$ cat src/rtl/serial_add_arbiter.sv
// Two-requester round-robin front end sharing one bit-serial full adder (LSB first, registered carry).
// Optional subtract support is built only when SERIAL_ADD_ARBITER_SUB_EN is defined.
module full_adder (
    input  logic a_i,
    input  logic b_i,
    input  logic c_i,
    output logic s_o,
    output logic co_o
);
    assign s_o  = a_i ^ b_i ^ c_i;
    assign co_o = (a_i & b_i) | (a_i & c_i) | (b_i & c_i);
endmodule

module serial_add_arbiter #(
    parameter int WIDTH = 8
) (
    input  logic             clk,
    input  logic             rst,
    input  logic             req0_valid,
    output logic             req0_ready,
    input  logic [WIDTH-1:0] req0_a,
    input  logic [WIDTH-1:0] req0_b,
    input  logic             req0_cin,
    input  logic             req0_sub,
    input  logic             req1_valid,
    output logic             req1_ready,
    input  logic [WIDTH-1:0] req1_a,
    input  logic [WIDTH-1:0] req1_b,
    input  logic             req1_cin,
    input  logic             req1_sub,
    output logic             rsp_valid,
    input  logic             rsp_ready,
    output logic             rsp_id,
    output logic [WIDTH-1:0] rsp_sum,
    output logic             rsp_cout
);
    localparam int CW = $clog2(WIDTH + 1);

    typedef enum logic [1:0] {
        IDLE  = 2'd0,
        SHIFT = 2'd1,
        DONE  = 2'd2
    } state_t;

    state_t            state_q;
    logic [WIDTH-1:0]  a_q, b_q, sum_q, sum_d;
    logic [CW-1:0]     cnt_q;
    logic              carry_q, last_grant_q;
    logic              rsp_valid_q, rsp_id_q, rsp_cout_q;
    logic [WIDTH-1:0]  rsp_sum_q;

    logic              grant_s, accept_s;
    logic [WIDTH-1:0]  sel_a_s, sel_b_s, eff_b_s;
    logic              sel_cin_s, eff_cin_s;
    logic              fa_sum_s, fa_cout_s;

    // Round-robin grant and operand selection for the requester that would be accepted.
    always_comb begin
        grant_s   = 1'b0;
        sel_a_s   = req0_a;
        sel_b_s   = req0_b;
        sel_cin_s = req0_cin;
        if (req0_valid && req1_valid) begin
            grant_s = ~last_grant_q;
        end else if (req1_valid) begin
            grant_s = 1'b1;
        end else begin
            grant_s = 1'b0;
        end
        if (grant_s) begin
            sel_a_s   = req1_a;
            sel_b_s   = req1_b;
            sel_cin_s = req1_cin;
        end else begin
            sel_a_s   = req0_a;
            sel_b_s   = req0_b;
            sel_cin_s = req0_cin;
        end
    end

`ifdef SERIAL_ADD_ARBITER_SUB_EN
    logic sel_sub_s;
    // Subtraction is a + ~b + 1; the caller's carry-in is ignored.
    always_comb begin
        sel_sub_s = grant_s ? req1_sub : req0_sub;
        if (sel_sub_s) begin
            eff_b_s   = ~sel_b_s;
            eff_cin_s = 1'b1;
        end else begin
            eff_b_s   = sel_b_s;
            eff_cin_s = sel_cin_s;
        end
    end
`else
    logic unused_sub_s;
    assign unused_sub_s = req0_sub ^ req1_sub;
    assign eff_b_s      = sel_b_s;
    assign eff_cin_s    = sel_cin_s;
`endif

    assign req0_ready = (state_q == IDLE) && req0_valid && !grant_s;
    assign req1_ready = (state_q == IDLE) && req1_valid &&  grant_s;
    assign accept_s   = req0_ready || req1_ready;

    full_adder u_fa (
        .a_i  (a_q[0]),
        .b_i  (b_q[0]),
        .c_i  (carry_q),
        .s_o  (fa_sum_s),
        .co_o (fa_cout_s)
    );

    // New sum bit enters at the MSB so that after WIDTH shifts bit 0 lands at index 0.
    always_comb begin
        sum_d            = sum_q >> 1;
        sum_d[WIDTH-1]   = fa_sum_s;
    end

    // Control FSM with datapath shift registers and registered response outputs.
    always_ff @(posedge clk or posedge rst) begin
        if (rst) begin
            state_q      <= IDLE;
            a_q          <= {WIDTH{1'b0}};
            b_q          <= {WIDTH{1'b0}};
            sum_q        <= {WIDTH{1'b0}};
            carry_q      <= 1'b0;
            cnt_q        <= {CW{1'b0}};
            last_grant_q <= 1'b1;
            rsp_valid_q  <= 1'b0;
            rsp_id_q     <= 1'b0;
            rsp_sum_q    <= {WIDTH{1'b0}};
            rsp_cout_q   <= 1'b0;
        end else begin
            case (state_q)
                IDLE: begin
                    if (accept_s) begin
                        a_q          <= sel_a_s;
                        b_q          <= eff_b_s;
                        carry_q      <= eff_cin_s;
                        cnt_q        <= {CW{1'b0}};
                        last_grant_q <= grant_s;
                        rsp_id_q     <= grant_s;
                        state_q      <= SHIFT;
                    end else begin
                        state_q      <= IDLE;
                    end
                end
                SHIFT: begin
                    a_q     <= a_q >> 1;
                    b_q     <= b_q >> 1;
                    carry_q <= fa_cout_s;
                    sum_q   <= sum_d;
                    cnt_q   <= cnt_q + {{(CW-1){1'b0}}, 1'b1};
                    if (cnt_q == CW'(WIDTH - 1)) begin
                        rsp_sum_q   <= sum_d;
                        rsp_cout_q  <= fa_cout_s;
                        rsp_valid_q <= 1'b1;
                        state_q     <= DONE;
                    end else begin
                        state_q     <= SHIFT;
                    end
                end
                DONE: begin
                    if (rsp_ready) begin
                        rsp_valid_q <= 1'b0;
                        state_q     <= IDLE;
                    end else begin
                        state_q     <= DONE;
                    end
                end
                default: begin
                    rsp_valid_q <= 1'b0;
                    state_q     <= IDLE;
                end
            endcase
        end
    end

    assign rsp_valid = rsp_valid_q;
    assign rsp_id    = rsp_id_q;
    assign rsp_sum   = rsp_sum_q;
    assign rsp_cout  = rsp_cout_q;
endmodule

$ cat config.mk
export PLATFORM = ihp-sg13g2
export DESIGN_NAME = serial_add_arbiter
export DESIGN_NICKNAME = d
export VERILOG_FILES = /design/src/rtl/serial_add_arbiter.sv
export SDC_FILE = /design/constraint.sdc
export NUM_CORES = 1
export LEC_CHECK = 0
export CAP_MARGIN = 10
export CORE_ASPECT_RATIO = 0.9
export CORE_MARGIN = 20
export CORE_UTILIZATION = 40
export DETAILED_ROUTE_END_ITERATION = 10
export DONT_BUFFER_PORTS = 1
export PLACE_DENSITY = 0.55
export SYNTH_ARGS = -nofsm -noshare
export SYNTH_HDL_FRONTEND = slang
export SYNTH_SLANG_ARGS = --single-unit
export TNS_END_PERCENT = 100
$ cat constraint.sdc
create_clock -name clk -period 1.2 [get_ports clk]
set_input_delay 0 -clock clk [delete_from_list [all_inputs] [get_ports clk]]
set_output_delay 0 -clock clk [all_outputs]
set_load 0.03 [all_outputs]
==> results of run 1 <==
[flip-flops by register name, summed over array words and instances, names as in the netlist]
| signal | flops |
|---|---|
| a_q | 8 |
| b_q | 8 |
| rsp_sum | 8 |
| sum_q | 7 |
| cnt_q | 4 |
| state_q | 2 |
| carry_q | 1 |
| last_grant_q | 1 |
| rsp_cout | 1 |
| rsp_id | 1 |
| rsp_valid | 1 |
[logic make-up after synthesis]
logic type,count (synthesis),synth area share [%]
compound gates,72,18.3
flops,42,54.2
simple gates,40,11.1
buf+inv,33,7.60
mux,16,7.65
xor+xnor,3,1.15
[repair_timing]
action | 4_1_cts | 5_1_grt
endpoints found under the hold margin | 15 | 0
resized for setup | 0 | 3
setup endpoints to repair | 0 | 3
hold buffers | 24 | 0
[worst max-delay path: stages (launching register included)]
cell           delay [ps]
dfrbpq_1              250
nor2_2                110
nand2_1               120
o21ai_1                90
dlygate4sd3_1         380
[cell usage in the layout, fill, tap and decap left out, types with 2 or more instances in the layout]
cell type	n
mux2_1	16
nand2_1	8
dlygate4sd3_1	24
a22oi_1	15
nand3_1	4
and3_1	16
nor2b_2	2
o21ai_1	26
a21o_1	4
buf_4	9
buf_2	6
dfrbpq_1	42
buf_1	22
xnor2_1	2
a21oi_1	27
inv_1	24
nor2_1	2
[metal layers]
metal / global-route usage, % / part of all wire (%)
Metal2: 13.8 / 55
Metal5: 0 / 0
Metal4: 0 / 1.6
Metal3: 8.58 / 43
[worst paths after layout]
kind,startpoint,end,slack (ps),cells past startpoint
max in group asynchronous,rst,a_q[1],750,3
max,state_q[0],last_grant_q,110,4
min,req1_valid,b_q[3],3,3
min in group asynchronous,rst,sum_q[4],50,1
max reg2reg,state_q[0],last_grant_q,110,4
min reg2reg,a_q[7],a_q[7],290,2
[stage by stage]
step | instances | cell area [um2] | hold slack (ps) | power [mW]
3_3_place_gp | 218 | 3810 | 140 | 4.21
5_1_grt | 258 | 4380 | 8.22 | 5.19
4_1_cts | 257 | 4370 | 0.376 | 4.95
6_report | 258 | 4380 | 3.03 | 4.92
2_1_floorplan | 206 | 3800 | 128 | 4.01
3_5_place_dp | 218 | 3810 | 145 | 4.27
[power breakdown]
group	total [mW]	internal (mW)	switching [mW]
Combinational	1.15	0.586	0.562
Clock	0.607	0.290	0.316
Sequential	3.17	2.75	0.421
Total	4.92	3.62	1.30
[cell type report]
| type | count | area (um2) |
|---|---|---|
| clock buffers | 9 | 131 |
| repair buffers | 52 | 606 |
| clock inverters | 6 | 32.7 |
| fillers | 503 | 4510 |
| multi-input cells | 131 | 1460 |
| inverters | 18 | 98.0 |
| flip-flops and latches | 42 | 2060 |
==> impl_results.md, run 1 <==
* Status: finished, final reports clean
* Yosys warns at 1
* Die H at 132 um
* Tap cell count at 0
* Die area at 0.0189 mm2
* Antenna diode count at 0
* Most common library cells after synthesis: dfrbpq_1, a21oi_1, o21ai_1
* Metal4 WL at 117 um
* Util after Layout at 49.3%
* Die width at 143 um
* Post-synthesis average cell area at 18.4 um2
* Wire length on Metal2 at 4.09 mm
* Syn Inst Count at 206
* Worst Path Max Fanout at 7
* Largest cells by area after synthesis: dfrbpq_1, mux2_1, a21oi_1
* DR WL/cell at 28.8 um
* Yosys cell types at 25
* PortBufs at 0
* Routed WL at 7.43 mm
* Core Area at 0.00889 mm2
* Total clock sinks at 42
* Final hold vios at 0
* Slew Limit Fails at 0
* Grt total ovfl at 0
* RSZ-0062 raised after global routing: no
* Crit Path Class: reg -> reg
* Critical path capture point type: flip-flop
* Achievable Freq at 921 MHz
* Peak VDD IR at 12.5 mV
* CTS tree: done
* Prevailing post-synth register cell: dfrbpq_1
* Required @ worst endpoint at 1310 ps
* Share of the synthesized area in the top cell type at 54.2%
* Routability cong. at 0.529
* DR vias at 1627
* Post-DRT Antenna Nets at 0
* Initial antenna violation count at 0
* Initial DRT Pass Iterations at 4
* Maximum clock path buffer count at 2
* Vias per cell at 6.31
* Pre-CTS setup slack at 137 ps
* Largest net degree at the start of global routing at 21
* Synthesized flop and latch total at 42
* Detailed Place HPWL at 5.51 mm
* Clk_skew at 6.02 ps
* First-pass GRT wire length at 11.3 mm
* HP Class: in -> reg
* Setup WS post-layout at 115 ps
* Final worst path period need at 1090 ps
* P&R area growth vs syn at 15.4%
* Core Rows at 23
* Worst Max-Slew Pin Slew at 224 ps
* # nets final at 295
* Syn_nets at 247
* Clock-pin slew on the worst setup and hold paths at 50 ps
* Max-fanout violation count at 0
* GRT Total Usage at 5.46%
* Area of the mapped netlist at 0.00380 mm2
* CP Launch Type: flip-flop
* Fin Setup TNS at 0 ps
* I/O pin total at 54
* Metal3 WL post-DR at 3.23 mm
* Num CTS Buffers at 9
* Vias in the first global route at 1673
* MaxCap Viol Count at 0
* Pwr/cell area at 1120 mW/mm2
* Period utilization at 90.5%
* DR iter-0 viols at 88
* Count leader, synth: dfrbpq_1
* CP Data Arrival Time at 1200 ps
* Root buf cell: buf_4
* Final setup viols at 0
* Post-synthesis sequential area ratio at 54.2%
* Insertion delay to the later sink of the worst-skew pair at 230 ps
* Synth area leader: dfrbpq_1
* H-tree levels at 3
* Fraction of layout cells with a size suffix above 1 at 7.75%
* Leakage power at 309 nW
* Initial Util at 42.7%
* Postcts setup bufs at 0
* # DRC at 0
* Worst slew margin at 91.1%
Power figures use the tool's default switching activity.
==> run 2, diff against run 1 <==
--- a/config.mk
+++ b/config.mk
@@ -9,6 +9,7 @@
 export CORE_ASPECT_RATIO = 0.9
 export CORE_MARGIN = 20
 export CORE_UTILIZATION = 40
+export CTS_BUF_LIST = sg13g2_buf_16
 export DETAILED_ROUTE_END_ITERATION = 10
 export DONT_BUFFER_PORTS = 1
 export PLACE_DENSITY = 0.55
==> impl_results.md, run 2 (synthesis gave the netlist of run 1 again) <==
* Status: finished, final reports clean
* Setup WS post-layout at 146 ps
* Achievable Freq at 949 MHz
* Leakage power at 311 nW
* Slowest CP cell: dfrbpq_1
* Max-fanout violation count at 0
* # DRC at 0
* Root buf cell: buf_16
* CP Launch Type: flip-flop
* Insertion delay to the later sink of the worst-skew pair at 160 ps
* Critical path capture point type: flip-flop
* RSZ-0062 raised after global routing: no
* CP Data Arrival Time at 1090 ps
* Max incr delay on CP at 220 ps
* Num CTS Buffers at 9
* Post-DP Area at 0.00381 mm2
* Seq. cell area at 0.00206 mm2
* Slew Limit Fails at 0
* Post-DRT Antenna Nets at 0
* Fin Setup TNS at 0 ps
* R2R Setup Slk at 150 ps
* DR WL/cell at 29.0 um
* Die H at 132 um
* Multi-input gate area in the final layout at 0.00145 mm2
* CP top delay family: simple AND/OR/NAND/NOR gates
* GRT Total Usage at 5.21%
* P&R area growth vs syn at 15.9%
* Post-route cell area at 0.00440 mm2
* DR vias at 1570
* HP Class: in -> reg
* R2r worst-path depth at 4
* Worst Max-Slew Pin Slew at 291 ps
* Period utilization at 87.8%
* Clock-pin slew on the worst setup and hold paths at 20 ps
* Final worst path period need at 1050 ps
* Initial DRT Pass Iterations at 4
* Final hold vios at 0
* # nets final at 279
* Fill count at 499
* Required @ worst endpoint at 1240 ps
* Vias per cell at 6.49
* I/O pin total at 54
* Pre-CTS setup slack at 137 ps
* Die area at 0.0189 mm2
* Tap cell count at 0
* Total clock sinks at 42
* Final setup viols at 0
* MaxCap Viol Count at 0
* Clk_skew at 2.04 ps
* CP bufs+invs at 1
* First-pass GRT wire length at 10.8 mm
* Fraction of layout cells with a size suffix above 1 at 7.44%
* Worst slew margin at 88.4%
* Antenna diode count at 0
* Postcts setup bufs at 0
* Die width at 143 um
* Crit. path cell count at 4
* Worst Setup EP: rsp_sum[4]
* Vias in the first global route at 1654
* Core Area at 0.00889 mm2
* PortBufs at 0
* DR iter-0 viols at 73
* Grt total ovfl at 0
* CTS tree: done
* Initial Util at 42.7%
* Core Rows at 23
* CP Cell Sequence: nand2b_2 -> nor3_2 -> buf_1 -> mux2_1
* Most common cell after layout, fill and taps aside: dfrbpq_1
* Crit Path Class: reg -> reg
* Detailed Place HPWL at 5.51 mm
* Reg-to-Reg End: rsp_sum[4]
* Routed WL at 7.01 mm
* Most frequent cells in the layout: dfrbpq_1, a21oi_1, o21ai_1, inv_1, buf_1
* Routability cong. at 0.529
* Maximum clock path buffer count at 2
* H-tree levels at 3
* Pwr/cell area at 1320 mW/mm2
* Worst Path Max Fanout at 7
* Initial antenna violation count at 0
* CP startpoint: state_q[1]
* Critical R2R Launch: state_q[1]
* Peak VDD IR at 6.63 mV
* Largest net degree at the start of global routing at 30
## run 2: changes by cell type in the layout (fill, tap and decap cells not counted)
cell           previous run  this run
nor2_1                    2         3
buf_4                     9         0
nor2b_2                   2         1
dlygate4sd3_1            24         9
nor2_2                    1         0
nor2b_1                   1         2
buf_1                    22        21
buf_16                    0         9
## run 2: worst min-delay path by stage
stage,from,end,cells past startpoint
2_1_floorplan,req0_valid,last_grant_q,2
3_3_place_gp,req0_valid,last_grant_q,2
3_5_place_dp,req0_valid,last_grant_q,2
4_1_cts,req1_valid,last_grant_q,3
5_1_grt,req1_valid,last_grant_q,3
6_report,req1_valid,last_grant_q,3
## run 2: tightest hold or removal path: cells and delay by family
family,cells,cell delay (ps)
compound gates,1,40
simple gates,2,90
## run 2: layout make-up
| class | instances | share of cell area [%] |
|---|---|---|
| sequential | 42 | 46.8 |
| inverter | 18 | 2.23 |
| timing repair buffer | 36 | 8.04 |
| multi-input combinational | 131 | 32.9 |
| clock inverter | 6 | 0.742 |
| clock buffer | 9 | 9.28 |
## run 2: metal layers
metal   track usage, %  routed length, um  part of all wire, %  vias up
Metal5               0                  0                    0        -
Metal4           0.463                220                  3.1        0
Metal1               -                  -                    -      832
Metal2            12.2               3710                   53      713
Metal3            8.56               3070                   44       25
## run 2: power by group
group	switching (mW)	internal (mW)
registers	0.419	2.76
logic	0.548	0.538
clock network	0.447	1.10
## run 2: metrics by stage
stage | hold WS (ps) | std cells | power, mW | util, %
after floorplan | 128 | 206 | 4.01 | -
after global placement | 140 | 218 | 4.21 | 42.9
after detailed placement | 145 | 218 | 4.27 | 42.9
after CTS | 0.275 | 242 | 5.85 | 49.5
after global routing | 14.9 | 242 | 6.07 | 49.5
final | 3.59 | 242 | 5.81 | 49.5
## run 2: what timing repair did
item                                   4_1_cts  5_1_grt
hold buffers                                 9        0
gates resized for setup                      0        1
endpoints found under the hold margin       10        0
setup endpoints to repair                    0        1
==> run 3, diff against run 2 <==
--- a/config.mk
+++ b/config.mk
@@ -5,6 +5,7 @@
 export SDC_FILE = /design/constraint.sdc
 export NUM_CORES = 1
 export LEC_CHECK = 0
+export ABC_AREA = 1
 export CAP_MARGIN = 10
 export CORE_ASPECT_RATIO = 0.9
 export CORE_MARGIN = 20
==> impl_results.md, run 3 <==
* Status: finished, final reports clean
* Count leader, synth: nand2_1
* Most common cell after layout, fill and taps aside: nand2_1
* Placed Cells at 285
* Antenna diode count at 0
* P&R area growth vs syn at 15.1%
* Slowest CP cell: buf_1
* Achievable Freq at 973 MHz
* CP bufs+invs at 3
* Setup WS post-layout at 172 ps
* Yosys cell types at 19
* Syn_nets at 306
* I/O pin total at 54
* R2r worst-path depth at 6
* # DRC at 0
* Crit Path Class: reg -> reg
* Post-synthesis sequential area ratio at 53.3%
* # nets final at 338
* Final hold vios at 0
* Vias in the first global route at 1769
* Prevailing post-synth register cell: dfrbpq_1
* DR vias at 1665
* Yosys warns at 1
* Total clock sinks at 42
* Multi-input gate area in the final layout at 0.00155 mm2
* Area of the mapped netlist at 0.00386 mm2
* Routed WL at 7.01 mm
* Pwr/cell area at 1360 mW/mm2
* Syn Inst Count at 265
* Root buf cell: buf_16
* Post-synthesis average cell area at 14.6 um2
* Most frequent cells in the layout: nand2_1, dfrbpq_1, inv_1, buf_1, nand3_1
* Max incr delay on CP at 190 ps
* Maximum clock path buffer count at 2
* Postcts setup bufs at 0
* Die H at 133 um
* Period utilization at 85.6%
* Max-fanout violation count at 0
* Critical R2R Launch: state_q[0]
* Clock-pin slew on the worst setup and hold paths at 20 ps
* Largest cells by area after synthesis: dfrbpq_1, nand2_1, nand3_1
* Hold-critical path depth at 2
* Worst Path Max Fanout at 8
* Clk_skew at 2.07 ps
* Fill count at 542
* Core Rows at 23
* DR iter-0 viols at 78
* Fin Setup TNS at 0 ps
* CP Data Arrival Time at 1050 ps
* Hold_sp: req0_valid
* Die width at 144 um
* Worst slew margin at 88.3%
* Initial DRT Pass Iterations at 4
* Synthesized flop and latch total at 42
* H-tree levels at 3
* Initial antenna violation count at 0
* R2R Setup Slk at 170 ps
* Die area at 0.0191 mm2
* Critical path capture point type: flip-flop
* Post-CTS Resized at 0
* Non-Filler Instances at 301
* Vias per cell at 5.53
* Peak VDD IR at 10.9 mV
* Most common library cells after synthesis: nand2_1, dfrbpq_1, nand3_1
* Worst Max-Slew Pin Slew at 294 ps
* Leakage power at 305 nW
* Initial Util at 43.0%
* Routability cong. at 0.520
* Share of the synthesized area in the top cell type at 53.3%
* CP Cell Sequence: inv_1 -> nor2_1 -> buf_1 -> buf_1 -> nand2_1 -> o21ai_1
* CP top delay family: buffers and inverters
* Final worst path period need at 1030 ps
* GRT Total Usage at 5.41%
* Pre-CTS setup slack at 158 ps
* CP Launch Type: flip-flop
* Most used cell along the critical path: buf_1
* Grt total ovfl at 0
* Largest net degree at the start of global routing at 19
* DR WL/cell at 23.3 um
* Insertion delay to the later sink of the worst-skew pair at 160 ps
* Num CTS Buffers at 9
* Required @ worst endpoint at 1230 ps
* Fraction of layout cells with a size suffix above 1 at 6.98%
* Crit. path cell count at 6
* End of the worst hold path: last_grant_q
* RSZ-0062 raised after global routing: no
* Final setup viols at 0
* HP Class: in -> reg
* Tap cell count at 0
* Reg-to-Reg End: sum_q[4]
* First-pass GRT wire length at 11.3 mm
* PortBufs at 0
* Slew Limit Fails at 0
* CTS tree: done
* Synth area leader: dfrbpq_1
* Power, Total at 6.05 mW
* Seq. cell area at 0.00206 mm2
* MaxCap Viol Count at 0
* Detailed Place HPWL at 5.47 mm
* Post-DRT Antenna Nets at 0
* Core Area at 0.00897 mm2
==> run 3: per-layer routing <==
layer	track usage, %	vias up	wire, um	part of all wire, %
Metal1	-	944	-	-
Metal2	12.8	704	3720	53
Metal3	9.22	17	3220	46
Metal4	0	0	72	1.0
Metal5	0	-	0	0
==> run 3: through the flow <==
stage	hold slack (ps)	utilization [%]	instance area, um2
final	17.2	49.5	4440
after global placement	160	44.3	3980
after global routing	7.62	49.5	4440
after CTS	2.53	49.5	4440
after floorplan	145	-	3860
after detailed placement	158	44.4	3980
==> run 3: cell type report <==
cell class / count / share of cell area [%]
sequential: 42 / 46.3
multi-input combinational: 190 / 35.0
clock buffer: 9 / 9.19
timing repair buffer: 33 / 6.13
inverter: 21 / 2.61
clock inverter: 6 / 0.735
==> run 3: what timing repair did <==
action / in CTS / in global routing
endpoints found under the setup margin: 0 / 0
hold buffers: 1 / 0
endpoints found under the hold margin: 1 / 0
==> run 3: worst max path at each step <==
stage	startpoint	endpoint	slack (ps)
2_1_floorplan	rst	a_q[0]	260
3_3_place_gp	state_q[1]	a_q[7]	180
3_5_place_dp	state_q[0]	sum_q[7]	160
4_1_cts	state_q[0]	sum_q[4]	150
5_1_grt	state_q[0]	sum_q[6]	60
6_report	state_q[0]	sum_q[4]	170
==> run 3: cells by family after synthesis <==
kind of cell    count (synthesis)  synth area share [%]
xor+xnor                        1                 0.376
compound gates                 37                  8.94
buf+inv                        33                  6.35
simple gates                  152                  31.0
flops                          42                  53.3
==> run 3: worst register-to-register path, stage delays in order, from the launching register on <==
cell	delay, ps
dfrbpq_1	180
inv_1	40
nor2_1	160
buf_1	190
buf_1	180
nand2_1	80
o21ai_1	50
==> run 3: report_power, final <==
group          internal (mW)  total (mW)  switching, mW
Combinational          0.556        1.35          0.795
Clock                   1.10        1.55          0.449
Sequential              2.79        3.14          0.357
